===== config.mk =====
export PLATFORM = asap7
export DESIGN_NAME = muldiv_unit_flat
export DESIGN_NICKNAME = d
export VERILOG_FILES = /design/src/rtl/muldiv_unit_if.sv /design/src/rtl/muldiv_unit.sv /design/src/flat_wrapper.sv
export SDC_FILE = /design/constraint.sdc
export NUM_CORES = 1
export LEC_CHECK = 0
export ABC_AREA = 1
export BUFFER_PORTS_ARGS = -buffer_cell BUFx2_ASAP7_75t_R
export CAP_MARGIN = 5
export CORE_MARGIN = 1
export CORE_UTILIZATION = 49
export CORNER = TC
export CTS_BUF_LIST = BUFx2_ASAP7_75t_R BUFx4_ASAP7_75t_R BUFx8_ASAP7_75t_R
export DETAILED_ROUTE_END_ITERATION = 8
export PLACE_DENSITY_LB_ADDON = 0.12
export SETUP_SLACK_MARGIN = 2.0
export SYNTH_ARGS = -nofsm -noshare
export SYNTH_HDL_FRONTEND = slang
export SYNTH_SLANG_ARGS = --single-unit
export TNS_END_PERCENT = 1

===== constraint.sdc =====
# times in ps, capacitances in fF
create_clock -name clk -period 500 [get_ports clk]
set_clock_uncertainty 5 [all_clocks]
set_input_delay 100 -clock clk [delete_from_list [all_inputs] [get_ports clk]]
set_output_delay 100 -clock clk [all_outputs]
set_load 5 [all_outputs]

===== src/rtl/muldiv_unit_if.sv =====
// HI/LO writer interface between the pipeline and the iterative multiply/divide unit.
// start/op/a/b are sampled on the rising edge while the unit is idle or done; busy marks the
// window where requests are ignored, and done/hi_we/lo_we pulse for one cycle with results.
interface muldiv_unit_if;
    logic        start;
    logic [1:0]  op;
    logic [31:0] a;
    logic [31:0] b;
    logic        cancel;
    logic        busy;
    logic        done;
    logic        hi_we;
    logic        lo_we;
    logic [31:0] hi_out;
    logic [31:0] lo_out;
    logic [1:0]  fsm_state;

    modport master (
        output start, op, a, b, cancel,
        input  busy, done, hi_we, lo_we, hi_out, lo_out, fsm_state
    );

    modport slave (
        input  start, op, a, b, cancel,
        output busy, done, hi_we, lo_we, hi_out, lo_out, fsm_state
    );
endinterface


===== src/rtl/muldiv_unit.sv =====
// Iterative 32-cycle MULT/MULTU/DIV/DIVU unit on unsigned magnitudes, with one sign-fixup
// cycle that registers HI/LO and a one-cycle DONE state that strobes the HI/LO writes.
module muldiv_unit (
    input  logic         clk,
    input  logic         rst,
    muldiv_unit_if.slave bus
);
    typedef enum logic [1:0] {
        S_IDLE = 2'd0,
        S_RUN  = 2'd1,
        S_FIX  = 2'd2,
        S_DONE = 2'd3
    } state_t;

    state_t      state;
    state_t      state_nxt;
    logic        accept;
    logic        signed_op;
    logic [31:0] a_mag;
    logic [31:0] b_mag;

    logic        is_div;
    logic        sign_a;
    logic        neg_res;
    logic        b_zero;
    logic [31:0] opa;
    logic [31:0] opb;
    logic [63:0] acc;
    logic [4:0]  cnt;

    logic [32:0] mul_sum;
    logic [32:0] rem_shift;
    logic [32:0] trial;
    logic        q_bit;
    logic [31:0] rem_nxt;
    logic [63:0] prod_fix;
    logic [31:0] quo_fix;
    logic [31:0] rem_fix;

    assign accept    = bus.start && (state == S_IDLE || state == S_DONE);
    assign signed_op = ~bus.op[0];
    assign a_mag     = (signed_op && bus.a[31]) ? -bus.a : bus.a;
    assign b_mag     = (signed_op && bus.b[31]) ? -bus.b : bus.b;

    // Multiply: add multiplicand into the upper half, then shift the whole accumulator right.
    assign mul_sum   = {1'b0, acc[63:32]} + (opb[0] ? {1'b0, opa} : 33'd0);

    // Divide: remainder lives in acc[63:32], quotient shifts into acc[31:0].
    // The partial remainder is always below twice the divisor, so bit 32 of the trial is the borrow.
    assign rem_shift = {acc[63:32], opa[31]};
    assign trial     = rem_shift - {1'b0, opb};
    assign q_bit     = ~trial[32];
    assign rem_nxt   = q_bit ? trial[31:0] : rem_shift[31:0];

    // A zero divisor yields an all-ones quotient and |a| as remainder; restoring the sign of a
    // reproduces a exactly, so only the quotient negation needs suppressing.
    assign prod_fix  = neg_res ? -acc : acc;
    assign quo_fix   = (neg_res && !b_zero) ? -acc[31:0] : acc[31:0];
    assign rem_fix   = sign_a ? -acc[63:32] : acc[63:32];

    always_ff @(posedge clk) begin
        if (rst) begin
            state <= S_IDLE;
        end else begin
            state <= state_nxt;
        end
    end

    always_comb begin
        state_nxt = state;
        case (state)
            S_IDLE: begin
                if (bus.start) state_nxt = S_RUN;
            end
            S_RUN: begin
                if (bus.cancel)          state_nxt = S_IDLE;
                else if (cnt == 5'd31)   state_nxt = S_FIX;
            end
            S_FIX: begin
                state_nxt = bus.cancel ? S_IDLE : S_DONE;
            end
            S_DONE: begin
                state_nxt = bus.start ? S_RUN : S_IDLE;
            end
            default: state_nxt = S_IDLE;
        endcase
    end

    always_comb begin
        bus.busy      = 1'b0;
        bus.done      = 1'b0;
        bus.hi_we     = 1'b0;
        bus.lo_we     = 1'b0;
        bus.fsm_state = state;
        case (state)
            S_RUN, S_FIX: bus.busy = 1'b1;
            S_DONE: begin
                bus.done  = 1'b1;
                bus.hi_we = 1'b1;
                bus.lo_we = 1'b1;
            end
            default: ;
        endcase
    end

    always_ff @(posedge clk) begin
        if (rst) begin
            is_div     <= 1'b0;
            sign_a     <= 1'b0;
            neg_res    <= 1'b0;
            b_zero     <= 1'b0;
            opa        <= 32'd0;
            opb        <= 32'd0;
            acc        <= 64'd0;
            cnt        <= 5'd0;
            bus.hi_out <= 32'd0;
            bus.lo_out <= 32'd0;
        end else begin
            if (accept) begin
                is_div  <= bus.op[1];
                sign_a  <= signed_op & bus.a[31];
                neg_res <= signed_op & (bus.a[31] ^ bus.b[31]);
                b_zero  <= (bus.b == 32'd0);
                opa     <= a_mag;
                opb     <= b_mag;
                acc     <= 64'd0;
                cnt     <= 5'd0;
            end else if (state == S_RUN) begin
                cnt <= cnt + 5'd1;
                if (is_div) begin
                    acc <= {rem_nxt, acc[30:0], q_bit};
                    opa <= {opa[30:0], 1'b0};
                end else begin
                    acc <= {mul_sum, acc[31:1]};
                    opb <= {1'b0, opb[31:1]};
                end
            end

            if (state == S_FIX && !bus.cancel) begin
                if (is_div) begin
                    bus.hi_out <= rem_fix;
                    bus.lo_out <= quo_fix;
                end else begin
                    bus.hi_out <= prod_fix[63:32];
                    bus.lo_out <= prod_fix[31:0];
                end
            end
        end
    end
endmodule


===== src/flat_wrapper.sv =====
// flat-port wrapper written by rule: the top's interface ports become plain ports
module muldiv_unit_flat 
  (clk, rst, bus_start, bus_op, bus_a, bus_b, bus_cancel, bus_busy, bus_done, bus_hi_we, bus_lo_we, bus_hi_out, bus_lo_out, bus_fsm_state);
  muldiv_unit_if bus_i ();
  input  logic clk;
  input  logic rst;
  input wire logic [$bits(bus_i.start)-1:0] bus_start;
  input wire logic [$bits(bus_i.op)-1:0] bus_op;
  input wire logic [$bits(bus_i.a)-1:0] bus_a;
  input wire logic [$bits(bus_i.b)-1:0] bus_b;
  input wire logic [$bits(bus_i.cancel)-1:0] bus_cancel;
  output wire logic [$bits(bus_i.busy)-1:0] bus_busy;
  output wire logic [$bits(bus_i.done)-1:0] bus_done;
  output wire logic [$bits(bus_i.hi_we)-1:0] bus_hi_we;
  output wire logic [$bits(bus_i.lo_we)-1:0] bus_lo_we;
  output wire logic [$bits(bus_i.hi_out)-1:0] bus_hi_out;
  output wire logic [$bits(bus_i.lo_out)-1:0] bus_lo_out;
  output wire logic [$bits(bus_i.fsm_state)-1:0] bus_fsm_state;
  assign bus_i.start = bus_start;
  assign bus_i.op = bus_op;
  assign bus_i.a = bus_a;
  assign bus_i.b = bus_b;
  assign bus_i.cancel = bus_cancel;
  assign bus_busy = bus_i.busy;
  assign bus_done = bus_i.done;
  assign bus_hi_we = bus_i.hi_we;
  assign bus_lo_we = bus_i.lo_we;
  assign bus_hi_out = bus_i.hi_out;
  assign bus_lo_out = bus_i.lo_out;
  assign bus_fsm_state = bus_i.fsm_state;
  muldiv_unit u_core (.clk(clk), .rst(rst), .bus(bus_i));
endmodule

===== asap7_excerpts/config.mk =====
# Some lines of asap7/config.mk
# The design's config.mk overrides what is set with ?=.
export DONT_USE_CELLS          = *x1p*_ASAP7* *xp*_ASAP7*
export DONT_USE_CELLS          += SDF* ICG*
export IO_PLACER_H             ?= M4
export IO_PLACER_V             ?= M5
export PLACE_DENSITY ?= 0.60
export MIN_ROUTING_LAYER       ?= M2
export MIN_CLK_ROUTING_LAYER   ?= M4
export MAX_ROUTING_LAYER       ?= M7

===== asap7_excerpts/tech.lef =====
# Some lines of asap7/lef/asap7_tech_1x_201209.lef
LAYER M2
  TYPE ROUTING ;
  DIRECTION HORIZONTAL ;
  WIDTH 0.018 ;
  PITCH 0.045 0.036 ;
END M2
LAYER M3
  TYPE ROUTING ;
  DIRECTION VERTICAL ;
  PITCH 0.036 ;
  WIDTH 0.018 ;
END M3
LAYER M4
  TYPE ROUTING ;
  DIRECTION HORIZONTAL ;
  PITCH 0.048 ;
  WIDTH 0.024 ;
END M4
LAYER M5
  TYPE ROUTING ;
  DIRECTION VERTICAL ;
  PITCH 0.048 ;
  WIDTH 0.024 ;
END M5
LAYER M6
  TYPE ROUTING ;
  DIRECTION HORIZONTAL ;
  PITCH 0.064 ;
  WIDTH 0.032 ;
END M6
LAYER M7
  TYPE ROUTING ;
  DIRECTION VERTICAL ;
  PITCH 0.064 ;
  WIDTH 0.032 ;
  TYPE ROUTING ;
  DIRECTION VERTICAL ;
END M7
# Some lines of asap7/lef/asap7sc7p5t_28_R_1x_220121a.lef
SITE asap7sc7p5t
  CLASS CORE ;
  SIZE 0.054 BY 0.270 ;
END asap7sc7p5t

===== asap7_excerpts/setRC.tcl =====
# Some lines of asap7/setRC.tcl
# Resistance in kohm and capacitance in fF, per um of wire. Final timing uses extracted values instead.
set_layer_rc -layer M2 -resistance 4.62311E-02 -capacitance 1.84542E-01
set_layer_rc -layer M3 -resistance 3.63251E-02 -capacitance 1.53955E-01
set_layer_rc -layer M4 -resistance 2.03083E-02 -capacitance 1.89434E-01
set_layer_rc -layer M5 -resistance 1.93005E-02 -capacitance 1.71593E-01
set_layer_rc -layer M6 -resistance 1.18619E-02 -capacitance 1.76146E-01
set_layer_rc -layer M7 -resistance 1.25311E-02 -capacitance 1.47030E-01
set_wire_rc -signal -resistance 3.23151E-02 -capacitance 1.73323E-01
set_wire_rc -clock -resistance 5.13971E-02 -capacitance 1.44549E-01

===== asap7_excerpts/cells.lib =====
/* An excerpt, not the whole library; the values are those that the flow read. It holds, for a
   selection of cell families, the type with the most instances after synthesis of the first run. It
   also covers part of the worst setup path after layout of the first run. Some of that path's arcs
   have their delay table, with only the index points near the path's slews and loads. Of an arc's
   conditions, only those that set its delay on the path are kept. Further tables are examples, with
   their first few index points only. Units and nominal conditions, the same in each file, are given
   once. Other cells, attributes and tables are omitted. */
/* asap7/lib/NLDM/asap7sc7p5t_AO_RVT_TT_nldm_211120.lib.gz */
library (asap7sc7p5t_AO_RVT_TT_nldm_211120) {
  delay_model : table_lookup;
  capacitive_load_unit (1,ff);
  leakage_power_unit : "1pW";
  time_unit : "1ps";
  voltage_unit : "1V";
  nom_temperature : 25;
  nom_voltage : 0.7;
  operating_conditions (PVT_0P7V_25C) {
    process : 1;
    temperature : 25;
    voltage : 0.7;
  }
  lu_table_template (delay_template_7x7_x1) {
    variable_1 : input_net_transition;
    variable_2 : total_output_net_capacitance;
  }
  power_lut_template (power_template_7x7_x1) {
    variable_1 : input_transition_time;
    variable_2 : total_output_net_capacitance;
  }
  cell (AOI21x1_ASAP7_75t_R) {
    area : 0.11664;
    leakage_power () {
      value : 126.959;
    }
    pin (Y) {
      direction : output;
      function : "(!A1 * !B) + (!A2 * !B)";
      timing () {
        related_pin : "A2";
        timing_sense : negative_unate;
        timing_type : combinational;
        cell_rise (delay_template_7x7_x1) {
          index_1 ("10, 20");
          index_2 ("0.36, 0.72, 1.44, 2.88, 5.76");
          values ( \
            "10.205, 11.6247, 14.4887, 20.0967, 31.2791", \
            "12.4691, 14.1163, 17.1697, 22.8172, 33.9947" \
          );
        }
      }
      internal_power () {
        related_pin : "B";
        when : "(!A1 * !A2)";
        rise_power (power_template_7x7_x1) {
          index_1 ("5, 10, 20");
          index_2 ("0.36, 0.72");
          values ( \
            "0.253657, 0.257604", \
            "0.247912, 0.252821", \
            "0.24765, 0.247589" \
          );
        }
      }
    }
    pin (A1) {
      direction : input;
      capacitance : 1.11252;
    }
    pin (A2) {
      direction : input;
      capacitance : 0.963289;
    }
    pin (B) {
      direction : input;
      capacitance : 1.13437;
    }
  }
}
/* asap7/lib/NLDM/asap7sc7p5t_INVBUF_RVT_TT_nldm_220122.lib.gz */
library (asap7sc7p5t_INVBUF_RVT_TT_nldm_211120) {
  lu_table_template (delay_template_7x7_x1) {
    variable_1 : input_net_transition;
    variable_2 : total_output_net_capacitance;
  }
  cell (INVx1_ASAP7_75t_R) {
    area : 0.04374;
    leakage_power () {
      value : 51.1588;
    }
    pin (Y) {
      direction : output;
      function : "!A";
      timing () {
        related_pin : "A";
        timing_sense : negative_unate;
        timing_type : combinational;
        cell_fall (delay_template_7x7_x1) {
          index_1 ("80, 160");
          index_2 ("0.72, 1.44");
          values ( \
            "17.3575, 23.7179", \
            "22.5185, 31.2389" \
          );
        }
      }
    }
    pin (A) {
      direction : input;
      capacitance : 0.619928;
    }
  }
}
/* asap7/lib/NLDM/asap7sc7p5t_OA_RVT_TT_nldm_211120.lib.gz */
library (asap7sc7p5t_OA_RVT_TT_nldm_211120) {
  lu_table_template (delay_template_7x7_x1) {
    variable_1 : input_net_transition;
    variable_2 : total_output_net_capacitance;
  }
  cell (OAI21x1_ASAP7_75t_R) {
    area : 0.11664;
    pin (Y) {
      direction : output;
      function : "(!A1 * !A2) + (!B)";
      timing () {
        related_pin : "A2";
        timing_sense : negative_unate;
        timing_type : combinational;
        cell_rise (delay_template_7x7_x1) {
          index_1 ("20, 40, 80");
          index_2 ("1.44, 2.88, 5.76");
          values ( \
            "17.2087, 22.8561, 34.0502", \
            "21.4119, 27.9083, 39.3948", \
            "27.3503, 35.5232, 49.1045" \
          );
        }
      }
    }
    pin (A1) {
      direction : input;
      capacitance : 1.1124;
    }
    pin (A2) {
      direction : input;
      capacitance : 0.952497;
    }
    pin (B) {
      direction : input;
      capacitance : 1.25069;
    }
  }
}
/* asap7/lib/NLDM/asap7sc7p5t_SEQ_RVT_TT_nldm_220123.lib */
library (asap7sc7p5t_SEQ_RVT_TT_nldm_220123) {
  lu_table_template (delay_template_7x7) {
    variable_1 : input_net_transition;
    variable_2 : total_output_net_capacitance;
  }
  cell (DFFHQNx2_ASAP7_75t_R) {
    area : 0.30618;
    pin (QN) {
      direction : output;
      function : "IQN";
      timing () {
        related_pin : "CLK";
        timing_sense : non_unate;
        timing_type : rising_edge;
        cell_rise (delay_template_7x7) {
          index_1 ("5, 10, 20");
          index_2 ("5.76, 11.52, 23.04");
          values ( \
            "68.7304, 83.0843, 107.644", \
            "70.4949, 84.8516, 109.411", \
            "73.7333, 88.09, 112.649" \
          );
        }
      }
    }
    pin (CLK) {
      direction : input;
      capacitance : 0.474859;
    }
    pin (D) {
      direction : input;
      capacitance : 0.559029;
    }
    ff (IQN,IQNN) {
      clocked_on : "CLK";
      next_state : "!D";
    }
  }
}
/* asap7/lib/NLDM/asap7sc7p5t_SIMPLE_RVT_TT_nldm_211120.lib.gz */
library (asap7sc7p5t_SIMPLE_RVT_TT_nldm_211120) {
  lu_table_template (delay_template_7x7_x1) {
    variable_1 : input_net_transition;
    variable_2 : total_output_net_capacitance;
  }
  cell (FAx1_ASAP7_75t_R) {
    area : 0.20412;
    pin (CON) {
      direction : output;
      function : "(!A * !B) + (!A * !CI) + (!B * !CI)";
      timing () {
        related_pin : "CI";
        timing_sense : negative_unate;
        timing_type : combinational;
        when : "(!A * B)";
        cell_rise (delay_template_7x7_x1) {
          index_1 ("10, 20, 40, 80");
          index_2 ("2.88, 5.76");
          values ( \
            "37.3081, 60.1437", \
            "40.3977, 63.193", \
            "47.0042, 69.6555", \
            "60.2238, 83.0802" \
          );
        }
      }
    }
    pin (SN) {
      direction : output;
      function : "(A * B * !CI) + (A * !B * CI) + (!A * B * CI) + (!A * !B * !CI)";
    }
    pin (A) {
      direction : input;
      capacitance : 1.82696;
    }
    pin (B) {
      direction : input;
      capacitance : 1.99671;
    }
    pin (CI) {
      direction : input;
      capacitance : 1.49446;
    }
  }
  cell (NAND2x1_ASAP7_75t_R) {
    area : 0.08748;
    leakage_power () {
      value : 91.2355;
    }
    pin (Y) {
      direction : output;
      function : "(!A) + (!B)";
      timing () {
        related_pin : "B";
        timing_sense : negative_unate;
        timing_type : combinational;
        cell_rise (delay_template_7x7_x1) {
          index_1 ("20, 40");
          index_2 ("0.72, 1.44");
          values ( \
            "13.3084, 16.7799", \
            "17.7759, 22.5123" \
          );
        }
      }
    }
    pin (A) {
      direction : input;
      capacitance : 0.990183;
    }
    pin (B) {
      direction : input;
      capacitance : 0.990331;
    }
  }
  cell (NOR2x1_ASAP7_75t_R) {
    area : 0.08748;
    pin (Y) {
      direction : output;
      function : "(!A * !B)";
      timing () {
        related_pin : "B";
        timing_sense : negative_unate;
        timing_type : combinational;
        cell_fall (delay_template_7x7_x1) {
          index_1 ("40, 80, 160");
          index_2 ("0.72, 1.44");
          values ( \
            "15.2783, 19.5744", \
            "20.1884, 25.9605", \
            "26.9752, 34.8514" \
          );
        }
      }
    }
    pin (A) {
      direction : input;
      capacitance : 1.00136;
    }
    pin (B) {
      direction : input;
      capacitance : 1.01718;
    }
  }
}

Cells and area after synthesis of the first run, for the excerpt's cell types:

Cells by type
* INVx1: count 413, area 18.065 um^2
* AOI21x1: count 308, area 35.925 um^2
* NAND2x1: count 301, area 26.331 um^2
* NOR2x1: count 269, area 23.532 um^2
* OAI21x1: count 169, area 19.712 um^2
* FAx1: count 2, area 0.408 um^2
* types not in the excerpt (39): count 1388, area 185.210 um^2
* total: count 2850, area 309.183 um^2

Slew, load and delay along the final worst setup path of the first run:

Extracted parasitics: loads include the wires, and delays are computed at the effective capacitance, not at the whole load.

* kind: flip-flop to flip-flop
* clock arrival at the launching flip-flop: 86.9 ps

Arcs
* DFFHQNx2: arc CLK->QN, edge in and out rise->rise, wire delay to the input 0.0 ps, slew at the input 15.5 ps, fanout 9, output load 9.88 fF, arc delay 82.1 ps
* NOR2x1: arc A->Y, edge in and out rise->fall, wire delay to the input 1.0 ps, slew at the input 61.8 ps, fanout 1, output load 1.77 fF, arc delay 27.7 ps
* FAx1: arc CI->CON, edge in and out fall->rise, wire delay to the input 0.2 ps, slew at the input 28.6 ps, fanout 3, output load 3.36 fF, arc delay 46.8 ps
* INVx1: arc A->Y, edge in and out rise->fall, wire delay to the input 0.3 ps, slew at the input 80.7 ps, fanout 1, output load 1.02 fF, arc delay 20.1 ps
* NOR2x1: arc A->Y, edge in and out fall->rise, wire delay to the input 0.0 ps, slew at the input 23.2 ps, fanout 1, output load 1.01 fF, arc delay 15.3 ps
* OAI21x1: arc A2->Y, edge in and out rise->fall, wire delay to the input 0.1 ps, slew at the input 15.0 ps, fanout 2, output load 2.12 fF, arc delay 14.3 ps
* OAI21x1: arc A2->Y, edge in and out fall->rise, wire delay to the input 0.1 ps, slew at the input 20.3 ps, fanout 4, output load 4.36 fF, arc delay 28.5 ps
* NAND2x1: arc B->Y, edge in and out rise->fall, wire delay to the input 0.5 ps, slew at the input 46.2 ps, fanout 1, output load 1.05 fF, arc delay 15.3 ps
* AOI21x1: arc A2->Y, edge in and out fall->rise, wire delay to the input 0.1 ps, slew at the input 17.9 ps, fanout 2, output load 2.52 fF, arc delay 20.7 ps
* OAI21x1: arc A1->Y, edge in and out rise->fall, wire delay to the input 0.2 ps, slew at the input 29.5 ps, fanout 1, output load 1.90 fF, arc delay 16.0 ps
* NAND2x2: arc A->Y, edge in and out fall->rise, wire delay to the input 0.1 ps, slew at the input 32.8 ps, fanout 21, output load 23.95 fF, arc delay 62.1 ps
* NOR2x1: arc B->Y, edge in and out rise->fall, wire delay to the input 6.6 ps, slew at the input 122.6 ps, fanout 1, output load 1.06 fF, arc delay 27.1 ps
* NAND2x1: arc B->Y, edge in and out fall->rise, wire delay to the input 0.0 ps, slew at the input 29.8 ps, fanout 1, output load 1.28 fF, arc delay 18.6 ps
* NAND2x1: arc B->Y, edge in and out rise->fall, wire delay to the input 0.1 ps, slew at the input 20.1 ps, fanout 1, output load 1.09 fF, arc delay 11.7 ps
* AOI21x1: arc A2->Y, edge in and out fall->rise, wire delay to the input 0.1 ps, slew at the input 14.6 ps, fanout 1, output load 0.62 fF, arc delay 12.3 ps

* arrival: 515.2 ps
* required time: 565.8 ps
* path slack: 50.6 ps

==> flow_summary.yaml, run 1 <==
outcome:
  run_status: "finished clean"
logic_synthesis:
  postSynthAreaPerCell_sq_um: 0.1085
  synth_comb_area_leader: "compound AO/OA/AOI/OAI gates"
  synth-adder-area-share: 0.001745
  area_share_of_xor_xnor_cells_in_the_synthesized_design: 0.07606
  ys_top_cells_by_area: "DFFHQNx1_ASAP7_75t_R 19%, AOI21x1_ASAP7_75t_R 12%, NAND2x1_ASAP7_75t_R 8.5%"
  synth_simple_gate_area_share: 0.2745
  synth_ff_type: "DFFHQNx1_ASAP7_75t_R"
  yosysWarnings: 1
  netlist_area_sq_um: 309.2
  synth_compound_area_frac: 0.3519
  share_of_flip_flops_with_an_asynchronous_set_or_reset_after_synthesis: 0
  synth.top_cell.area_share: 0.1915
  post_synth_inst_count: 2850
  ys_seq_area_frac: 0.1915
  synth.net_count: 2922
  synth_seq_cells: 203
  yosys.cell_types.count: 45
  yosys.area.top_type: "DFFHQNx1_ASAP7_75t_R"
timing:
  layout_worst_path_cycle_share: 0.8988
  slew_headroom: 0.1681
  timing.final.setup_violations: 0
  fin_worst_hold_slack_ps: 29.65
  finalSetupTns_ps: 0
  finalWorstPathRequiredPeriod_ps: 449.4
  setup_repair_after_global_routing_missed_its_margin: "false"
  final_critical_path_setup_slack_ps: 50.60
  final-max-slew-violation-count: 0
  fmax_mhz: 2225
  timing_hold_violations_final: 0
  worstMarginPinSlew_ps: 266.2
setup_path:
  critical-path-top-delay-family: "simple AND/OR/NAND/NOR gates"
  worst_ep_arrival_time_ps: 515
  crit_path_start_kind: "flip-flop"
  cp_slowest_stage_delay_ps: 82
  worst-path-buf-inv: 1
  crit_slowest_cell: "DFFHQNx2_ASAP7_75t_R"
  setup.worst_path.end_class: "flip-flop"
  crit_type: "reg2reg"
  worstPathCellList: "NOR2x1 -> FAx1 -> INVx1 -> NOR2x1 -> OAI21x1 -> OAI21x1 -> NAND2x1 -> AOI21x1 -> OAI21x1 -> NAND2x2 -> NOR2x1 -> NAND2x1 -> NAND2x1 -> AOI21x1"
  crit_path_max_fanout: 21
  cp_data_required_time_ps: 566
cts:
  clock_sink_count: 203
  clk_latency_ps: 89
  postCtsResizedCells: 0
  clockRootBuffer: "BUFx8_ASAP7_75t_R"
  cts_post_setup_buffers_inserted: 0
  total_of_hold_buffers_inserted_after_clock_tree_synthesis: 0
  cts_buf_count: 27
  cts_max_path_buffers: 3
  cts_tree: "built"
  htree_levels: 1
  path_clk_slew_ps: 16
global_route:
  grt_start_max_net_pins: 61
  grt_pass1_wl_mm: 12.45
  first_global_vias: 21870
  grt_remaining_overflow: 0
  track_usage: 0.1345
cells_and_area:
  final_net_count: 3009
  layout_commonest_cell: "INVx1_ASAP7_75t_R"
  filler_cell_count: 3502
  final_cell_mix: "409 x INVx1_ASAP7_75t_R, 308 x AOI21x1_ASAP7_75t_R, 301 x NAND2x1_ASAP7_75t_R, 270 x AO21x1_ASAP7_75t_R, 269 x NOR2x1_ASAP7_75t_R"
  antenna_cells_inserted: 0
  layout-drive-gt1-share: 0.2597
  syn2layout_area_growth_pct: 5.352
  fin_cells: 3141
  final_design_area_no_fill_sq_um: 325.7
power:
  leakage_nw: 302.3
  irDropWorstVdd_v: 0.002086
  power.density_nw_per_um2: 5395
die:
  fp.dieH_um: 27.12
  initial_utilization: 0.4968
  row_count: 92
  die_width_um: 27.12
  die_area_sq_um: 735.4
  core-area_sq_um: 622.4
  top_level_ports: 140
routing:
  dr_vias_cell: 7.798
  drt_first_pass_iters: 4
  route.vias.total: 24490
  routedWlPerCell_um: 2.676
  drt_iter0_markers: 410
  ant_nets: 0
  routed_wl_mm: 8.404
  drc: 0
flow_run:
  maxCapViolations: 0
place:
  detailed_place.area_sq_um: 318.6
  place.detailed.instances: 3092
  gp_congestion: 0.6466
  detailedPlacementHpwl_mm: 6.781
  buffer_ports.inserted: 139
  pre_cts_ws_ps: 59.98
hold_path:
  holdCritPathClass: "in2reg"
[synth_stat cells (all sizes together) (3+ instances only)]
master and count:
AND2 105, AND3 73, AND4 13, AND5 8, AO21 271, AO22 3
AO221 20, AO32 5, AOI21 308, AOI211 4, AOI22 14, AOI221 15
BUF 156, DFFHQN 203, INV 433, NAND2 320, NAND3 29, NOR2 280
NOR3 13, OA21 192, OAI21 169, OR2 8, OR3 50, OR4 8
XNOR2 33, XOR2 113
[metal layers]
| layer | global-route usage | routed length (um) |
|---|---|---|
| M2 | 0.3219 | 3240 |
| M6 | 0 | 5 |
| M4 | 0.02864 | 844 |
| M7 | 0 | 0 |
| M5 | 0.01853 | 176 |
| M3 | 0.2805 | 4138 |
[cell type report]
| class | count | area, sq um | share of cell area |
|---|---|---|---|
| inverter | 433 | 19.33 | 0.05935 |
| sequential | 203 | 59.22 | 0.1818 |
| clock buffer | 45 | 6.751 | 0.02072 |
| multi-input combinational | 2058 | 217.7 | 0.6684 |
| timing repair buffer | 214 | 17.01 | 0.05224 |
| clock inverter | 4 | 0.3353 | 0.001029 |
| tap | 184 | 5.365 | 0.01647 |
[report_power, final]
part / leakage [nW] / internal [mW] / switching, mW
Clock: 9.25 / 0.253 / 0.190
Combinational: 248 / 0.297 / 0.465
Sequential: 45.1 / 0.517 / 0.0345
Total: 302 / 1.07 / 0.690
[stage by stage]
stage | total power, mW | util
after global placement | 1.319 | 0.5120
after detailed placement | 1.323 | 0.5120
after floorplan | 1.222 | -
final | 1.757 | 0.5234
after global routing | 1.811 | 0.5234
after CTS | 1.757 | 0.5234
[worst reg2reg max path: stages, from the launching register on]
cell and delay (ps):
DFFHQNx2_ASAP7_75t_R 82, NOR2x1_ASAP7_75t_R 29, FAx1_ASAP7_75t_R 47, INVx1_ASAP7_75t_R 20, NOR2x1_ASAP7_75t_R 15, OAI21x1_ASAP7_75t_R 14
OAI21x1_ASAP7_75t_R 29, NAND2x1_ASAP7_75t_R 16, AOI21x1_ASAP7_75t_R 21, OAI21x1_ASAP7_75t_R 16, NAND2x2_ASAP7_75t_R 62, NOR2x1_ASAP7_75t_R 34
NAND2x1_ASAP7_75t_R 19, NAND2x1_ASAP7_75t_R 12, AOI21x1_ASAP7_75t_R 12
[cells by family after synthesis]
family,count (synthesis)
fa+ha+maj,3
flops,203
xor+xnor,146
buf+inv,589
simple gates,907
compound gates,1002
[flip-flops by register name, indices dropped and copies added, names as in the netlist]
signal,cells
u_core.acc,64
u_core.bus.hi_out,32
u_core.bus.lo_out,32
u_core.opa,32
u_core.opb,32
u_core.cnt,5
u_core.bus.fsm_state,2
u_core.b_zero,1
u_core.is_div,1
u_core.neg_res,1
u_core.sign_a,1
[worst paths after layout]
check,from,to,slack [ps],cells past startpoint
min,bus_op[1],u_core.is_div,30,2
max,u_core.opb[0],u_core.acc[63],51,14
max reg2reg,u_core.opb[0],u_core.acc[63],51,14
min reg2reg,u_core.bus.lo_out[5],u_core.bus.lo_out[5],55,1
No activity file was read; power rests on OpenSTA's default activity.
==> run 2, diff against run 1 <==
clock period = 360 ps   (was 500 ps; I/O delays follow)
==> flow_summary.yaml, run 2 (synthesis gave the netlist of run 1 again) <==
die:
  fp.dieH_um: 27.12
  row_count: 92
  die_width_um: 27.12
  top_level_ports: 140
  die_area_sq_um: 735.4
  initial_utilization: 0.4968
  core-area_sq_um: 622.4
routing:
  routedWlPerCell_um: 2.505
  dr_vias_cell: 7.398
  route.vias.total: 26420
  wl_m3_mm: 4.482
  drt_iter0_markers: 449
  routed_wl_mm: 8.946
  m4_routed_length_um: 976
  ant_nets: 0
  m2_routed_wirelength_after_detailed_routing_mm: 3.250
  drc: 0
  drt_first_pass_iters: 5
timing:
  final-max-slew-violation-count: 0
  worstMarginPinSlew_ps: 220.9
  layout_worst_path_cycle_share: 1.103
  setup_repair_after_global_routing_missed_its_margin: "true"
  timing.final.setup_violations: 33
  finalSetupTns_ps: -770.2
  slew_headroom: 0.3096
  finalWorstPathRequiredPeriod_ps: 396.9
  final_critical_path_setup_slack_ps: -36.94
  timing_hold_violations_final: 0
  fmax_mhz: 2519
cells_and_area:
  layout-drive-gt1-share: 0.3643
  area.sequential_sq_um: 59.27
  syn2layout_area_growth_pct: 18.95
  largest_register: "u_core.acc"
  final_cell_mix: "456 x BUFx3_ASAP7_75t_R, 400 x INVx1_ASAP7_75t_R, 308 x AOI21x1_ASAP7_75t_R, 295 x NAND2x1_ASAP7_75t_R, 267 x AO21x1_ASAP7_75t_R"
  filler_cell_count: 3603
  finalCoreUtilization: 0.5909
  antenna_cells_inserted: 0
  multi_input_area_sq_um: 219.0
  largest_register_ffs: 64
  final_design_area_no_fill_sq_um: 367.8
  final_net_count: 3439
  layout_commonest_cell: "BUFx3_ASAP7_75t_R"
setup_path:
  crit_path_start_kind: "flip-flop"
  worstPathCellList: "BUFx6f -> INVx6 -> BUFx6f -> AND3x1 -> NOR2x1 -> NAND2x1 -> NOR2x1 -> NAND2x1 -> INVx1 -> AOI21x1 -> AO21x1 -> NAND2x1 -> AOI21x1 -> AOI21x1"
  crit_path_max_fanout: 10
  crit-reg2reg-launch: "u_core.opb[0]"
  setup.worst_path.end_class: "flip-flop"
  worst-path-buf-inv: 4
  crit_type: "reg2reg"
  worstRegToRegCells: 14
  crit_slowest_cell: "DFFHQNx2_ASAP7_75t_R"
  cp_data_required_time_ps: 435
  worst_ep_arrival_time_ps: 472
  timing.rr.end: "u_core.acc[63]"
  reg2reg_setup_slack_ps: -37
  cp_slowest_stage_delay_ps: 73
  critical-path-top-delay-family: "simple AND/OR/NAND/NOR gates"
power:
  cellInternalPower_mw: 1.637
  irDropWorstVdd_v: 0.003066
  p_switching_mw: 1.020
  power_switching_share: 0.3840
  combinationalPowerShare: 0.482
  leakage_nw: 384.4
  p_seq_frac: 0.284
  power.total_mw: 2.658
  power.density_nw_per_um2: 7227
  clock_power_share: 0.234
hold_path:
  worstHoldPathCells: 3
  holdCritPathClass: "in2reg"
  hp-start: "bus_b[13]"
  min_delay_worst_endpoint: "u_core.opb[13]"
cts:
  htree_levels: 1
  cts_tree: "built"
  cts_max_path_buffers: 3
  clockRootBuffer: "BUFx8_ASAP7_75t_R"
  cts_buf_count: 27
  clock_sink_count: 203
  path_clk_slew_ps: 17
  clk_latency_ps: 90
place:
  detailedPlacementHpwl_mm: 7.425
  detailed_place.area_sq_um: 357.3
  gp_congestion: 0.6784
  buffer_ports.inserted: 139
  pre_cts_ws_ps: -40.10
global_route:
  first_global_vias: 23950
  grt_pass1_wl_mm: 13.33
  grt_start_max_net_pins: 69
  track_usage: 0.1441
  grt_remaining_overflow: 0
outcome:
  run_status: "finished, violations left"
  violations: "setup timing"
flow_run:
  maxCapViolations: 0
-- run 2: changes by cell type in the layout (fill, tap and decap cells not counted), sizes merged --
cell  change
INV       +6
BUF     +424
-- run 2: routing by layer --
metal,part of all wire,up-vias,global-route usage
M1,-,10330,-
M6,0.00045,0,0
M5,0.026,4,0.02321
M2,0.36,14320,0.3308
M7,0,-,0
M3,0.50,1564,0.3090
M4,0.11,197,0.03126
-- run 2: worst min-delay path, delay by kind of cell --
kind                   cells  cell delay, ps
buffers and inverters      1              19
AOI/OAI and AO/OA          2              23
-- run 2: area by class of cell --
class / instances / share of cell area
clock buffer: 39 / 0.01717
clock inverter: 10 / 0.001943
inverter: 433 / 0.05297
multi-input combinational: 2058 / 0.5956
sequential: 203 / 0.1612
tap: 184 / 0.01459
timing repair buffer: 644 / 0.1566
-- run 2: what timing repair did --
item,CTS,global route
gates cloned,1,0
hold buffers,1,0
setup buffers,12,0
resized for setup,39,13
endpoints found under the setup margin,33,38
pin swaps,56,21
endpoints found under the hold margin,1,0
-- run 2: power by group through the flow --
stage,logic (mW),clock network (mW),registers (mW)
6_report,1.28,0.621,0.754
5_1_grt,1.33,0.648,0.755
4_1_cts,1.27,0.623,0.754
3_5_place_dp,1.26,0,0.775
3_3_place_gp,1.25,0,0.775
2_1_floorplan,0.934,0,0.763
-- run 2: metrics by stage --
step	cells	hold WS, ps
4_1_cts	3571	2.833
3_5_place_dp	3508	54.30
6_report	3571	7.138
3_3_place_gp	3508	54.36
2_1_floorplan	2850	51.30
5_1_grt	3571	2.895
-- run 2: how the worst max path moves through the flow --
stage	endpoint	cells past startpoint	start
floorplan	u_core.acc[38]	16	u_core.opb[0]
global placement	u_core.acc[52]	15	u_core.opb[0]
detailed placement	u_core.acc[52]	15	u_core.opb[0]
CTS	u_core.acc[45]	12	u_core.opb[0]
global route	u_core.acc[49]	13	u_core.opb[0]
finish	u_core.acc[63]	14	u_core.opb[0]
==> run 3, diff against run 2 <==
ABC_AREA = not set   (was 1)
==> flow_summary.yaml, run 3 <==
outcome:
  run_status: "finished, violations left"
  violations: "setup timing"
setup_path:
  worst_ep_arrival_time_ps: 572
  crit-reg2reg-launch: "u_core.opb[0]"
  worst-path-buf-inv: 2
  critical-path-top-delay-family: "compound AO/OA/AOI/OAI gates"
  crit_type: "reg2reg"
  crit_path_start_kind: "flip-flop"
  critical_path.startpoint: "u_core.opb[0]"
  cp_data_required_time_ps: 428
  cp_num_cells: 12
  critPathMostFrequentCell: "OA211x2_ASAP7_75t_R"
  crit_path_max_fanout: 22
  capture_point_of_the_worst_path: "u_core.acc[61]"
  worstPathCellList: "BUFx6f -> BUFx3 -> OR5x1 -> AO33x2 -> OR3x1 -> OA22x2 -> OA21x2 -> OR4x1 -> OA211x2 -> XOR2x2 -> AO21x1 -> OA211x2"
  timing.rr.end: "u_core.acc[61]"
  reg2reg_setup_slack_ps: -144
  crit_slowest_cell: "DFFHQNx3_ASAP7_75t_R"
  worstRegToRegCells: 12
  setup.worst_path.end_class: "flip-flop"
  cp_slowest_stage_delay_ps: 78
cts:
  cts_buf_count: 27
  clk_latency_ps: 89
  clock_sink_count: 203
  cts_max_path_buffers: 3
  path_clk_slew_ps: 15
  clockRootBuffer: "BUFx8_ASAP7_75t_R"
  htree_levels: 1
  cts_tree: "built"
cells_and_area:
  final_design_area_no_fill_sq_um: 328.1
  largest_register: "u_core.acc"
  layout_commonest_cell: "BUFx3_ASAP7_75t_R"
  largest_register_ffs: 64
  layout-drive-gt1-share: 0.5776
  final_cell_mix: "453 x BUFx3_ASAP7_75t_R, 215 x XNOR2x2_ASAP7_75t_R, 199 x DFFHQNx1_ASAP7_75t_R, 181 x AO21x1_ASAP7_75t_R, 162 x AND2x2_ASAP7_75t_R"
  syn2layout_area_growth_pct: 19.86
  antenna_cells_inserted: 0
  final_net_count: 2816
logic_synthesis:
  synth.net_count: 2351
  yosysWarnings: 1
  yosys.cell_types.count: 40
  synth_ff_type: "DFFHQNx1_ASAP7_75t_R"
  synth_top_cells_by_count: "215 x XNOR2x2_ASAP7_75t_R, 203 x DFFHQNx1_ASAP7_75t_R, 188 x BUFx2_ASAP7_75t_R, 185 x AO21x1_ASAP7_75t_R, 164 x AND2x2_ASAP7_75t_R"
  synth.top_cell.area_share: 0.2162
  post_synth_inst_count: 2279
  yosys.area.top_type: "DFFHQNx1_ASAP7_75t_R"
  ys_top_cells_by_area: "DFFHQNx1_ASAP7_75t_R 22%, XNOR2x2_ASAP7_75t_R 13%, OA211x2_ASAP7_75t_R 6.7%"
  postSynthAreaPerCell_sq_um: 0.1201
  ys_seq_area_frac: 0.2162
  share_of_flip_flops_with_an_asynchronous_set_or_reset_after_synthesis: 0
  synth_seq_cells: 203
  netlist_area_sq_um: 273.7
  most_common_cell_in_the_netlist: "XNOR2x2_ASAP7_75t_R"
die:
  initial_utilization: 0.4938
  row_count: 87
  core-area_sq_um: 554.3
  die_width_um: 25.64
  fp.dieH_um: 25.64
  die_area_sq_um: 657.2
  top_level_ports: 140
timing:
  fin_worst_hold_slack_ps: 18.21
  slew_headroom: 0.4658
  timing_hold_violations_final: 0
  fmax_mhz: 1985
  final_critical_path_setup_slack_ps: -143.8
  worstMarginPinSlew_ps: 170.9
  setup_repair_after_global_routing_missed_its_margin: "true"
  final-max-slew-violation-count: 0
  finalWorstPathRequiredPeriod_ps: 503.8
  timing.final.setup_violations: 79
  finalSetupTns_ps: -5333
  layout_worst_path_cycle_share: 1.399
flow_run:
  maxCapViolations: 0
global_route:
  grt_start_max_net_pins: 63
  grt_remaining_overflow: 0
  first_global_vias: 20810
  grt_pass1_wl_mm: 11.27
  track_usage: 0.1360
place:
  detailedPlacementHpwl_mm: 6.057
  buffer_ports.inserted: 139
  detailed_place.area_sq_um: 319.2
  gp_congestion: 0.6031
power:
  leakage_nw: 352.1
  clock_power_share: 0.237
  cellInternalPower_mw: 1.667
  p_switching_mw: 0.7974
  p_seq_frac: 0.305
  power.density_nw_per_um2: 7511
  combinationalPowerShare: 0.457
  irDropWorstVdd_v: 0.002732
  power_switching_share: 0.3236
routing:
  drt_first_pass_iters: 5
  drt_iter0_markers: 554
  route.vias.total: 23250
  ant_nets: 0
  drc: 0
  routed_wl_mm: 7.537
  routedWlPerCell_um: 2.564
  dr_vias_cell: 7.912
hold_path:
  holdCritPathClass: "in2reg"
-- run 3: worst min-delay path, stage by stage --
cell	delay [ps]
BUFx2_ASAP7_75t_R	13
BUFx2_ASAP7_75t_R	23
AOI211x1_ASAP7_75t_R	14
-- run 3: through the flow --
step                      power [mW]  std cells  setup WS, ps    util
after CTS                      2.455       2939        -139.3  0.5910
final                          2.464       2939        -143.8  0.5919
after global placement         1.867       2887        -194.5  0.5758
after detailed placement       1.875       2887        -195.8  0.5758
after floorplan                1.582       2279        -235.3       -
after global routing           2.532       2939        -151.4  0.5919
-- run 3: worst min path at each step --
| stage | start | end | slack (ps) | cells after the start |
|---|---|---|---|---|
| final | bus_cancel | u_core.bus.fsm_state[1] | 18 | 3 |
| after global placement | u_core.bus.hi_out[15] | u_core.bus.hi_out[15] | 58 | 2 |
| after floorplan | u_core.bus.hi_out[10] | u_core.bus.hi_out[10] | 56 | 2 |
| after global routing | bus_cancel | u_core.bus.fsm_state[1] | 13 | 3 |
| after CTS | bus_cancel | u_core.bus.fsm_state[1] | 12 | 3 |
| after detailed placement | u_core.bus.hi_out[8] | u_core.bus.hi_out[8] | 58 | 2 |
-- run 3: logic make-up after synthesis --
kind of cell / after synthesis / synth area share
and+or+nand+nor: 757 / 0.2499
AOI/OAI and AO/OA: 671 / 0.2815
buffers and inverters: 339 / 0.07510
xor gates and xnor gates: 269 / 0.1576
DFF: 203 / 0.2162
adders and majority gates: 40 / 0.01971
-- run 3: area by class of cell --
class                   count  area [sq um]
clock buffers              39         5.905
clock inverters            11        0.7436
fillers                  2993         226.2
inverters                 146         6.430
multi-input cells        1737         195.1
flip-flops and latches    203         59.27
well taps                 174         5.074
repair buffers            629         55.61
-- run 3: power by group through the flow --
stage | combinational, mW | sequential (mW) | clock, mW
5_1_grt | 1.16 | 0.753 | 0.615
3_5_place_dp | 1.10 | 0.772 | 0
4_1_cts | 1.12 | 0.751 | 0.588
6_report | 1.13 | 0.752 | 0.585
3_3_place_gp | 1.10 | 0.771 | 0
2_1_floorplan | 0.815 | 0.767 | 0
-- run 3: routing by layer --
layer / GRT usage / part of all wire / wire length [um]
M7: 0 / 0 / 0
M4: 0.03792 / 0.12 / 941
M6: 0 / 0 / 0
M2: 0.3440 / 0.40 / 3025
M3: 0.2632 / 0.46 / 3466
M5: 0.01609 / 0.014 / 104
-- run 3: what timing repair did --
item                       CTS  global route
hold endpoints to repair     1             0
resized for setup           48             8
hold buffers                 1             0
pin swaps                   51            11
setup endpoints to repair   84            83
gates cloned                 0             0
setup buffers                1             0
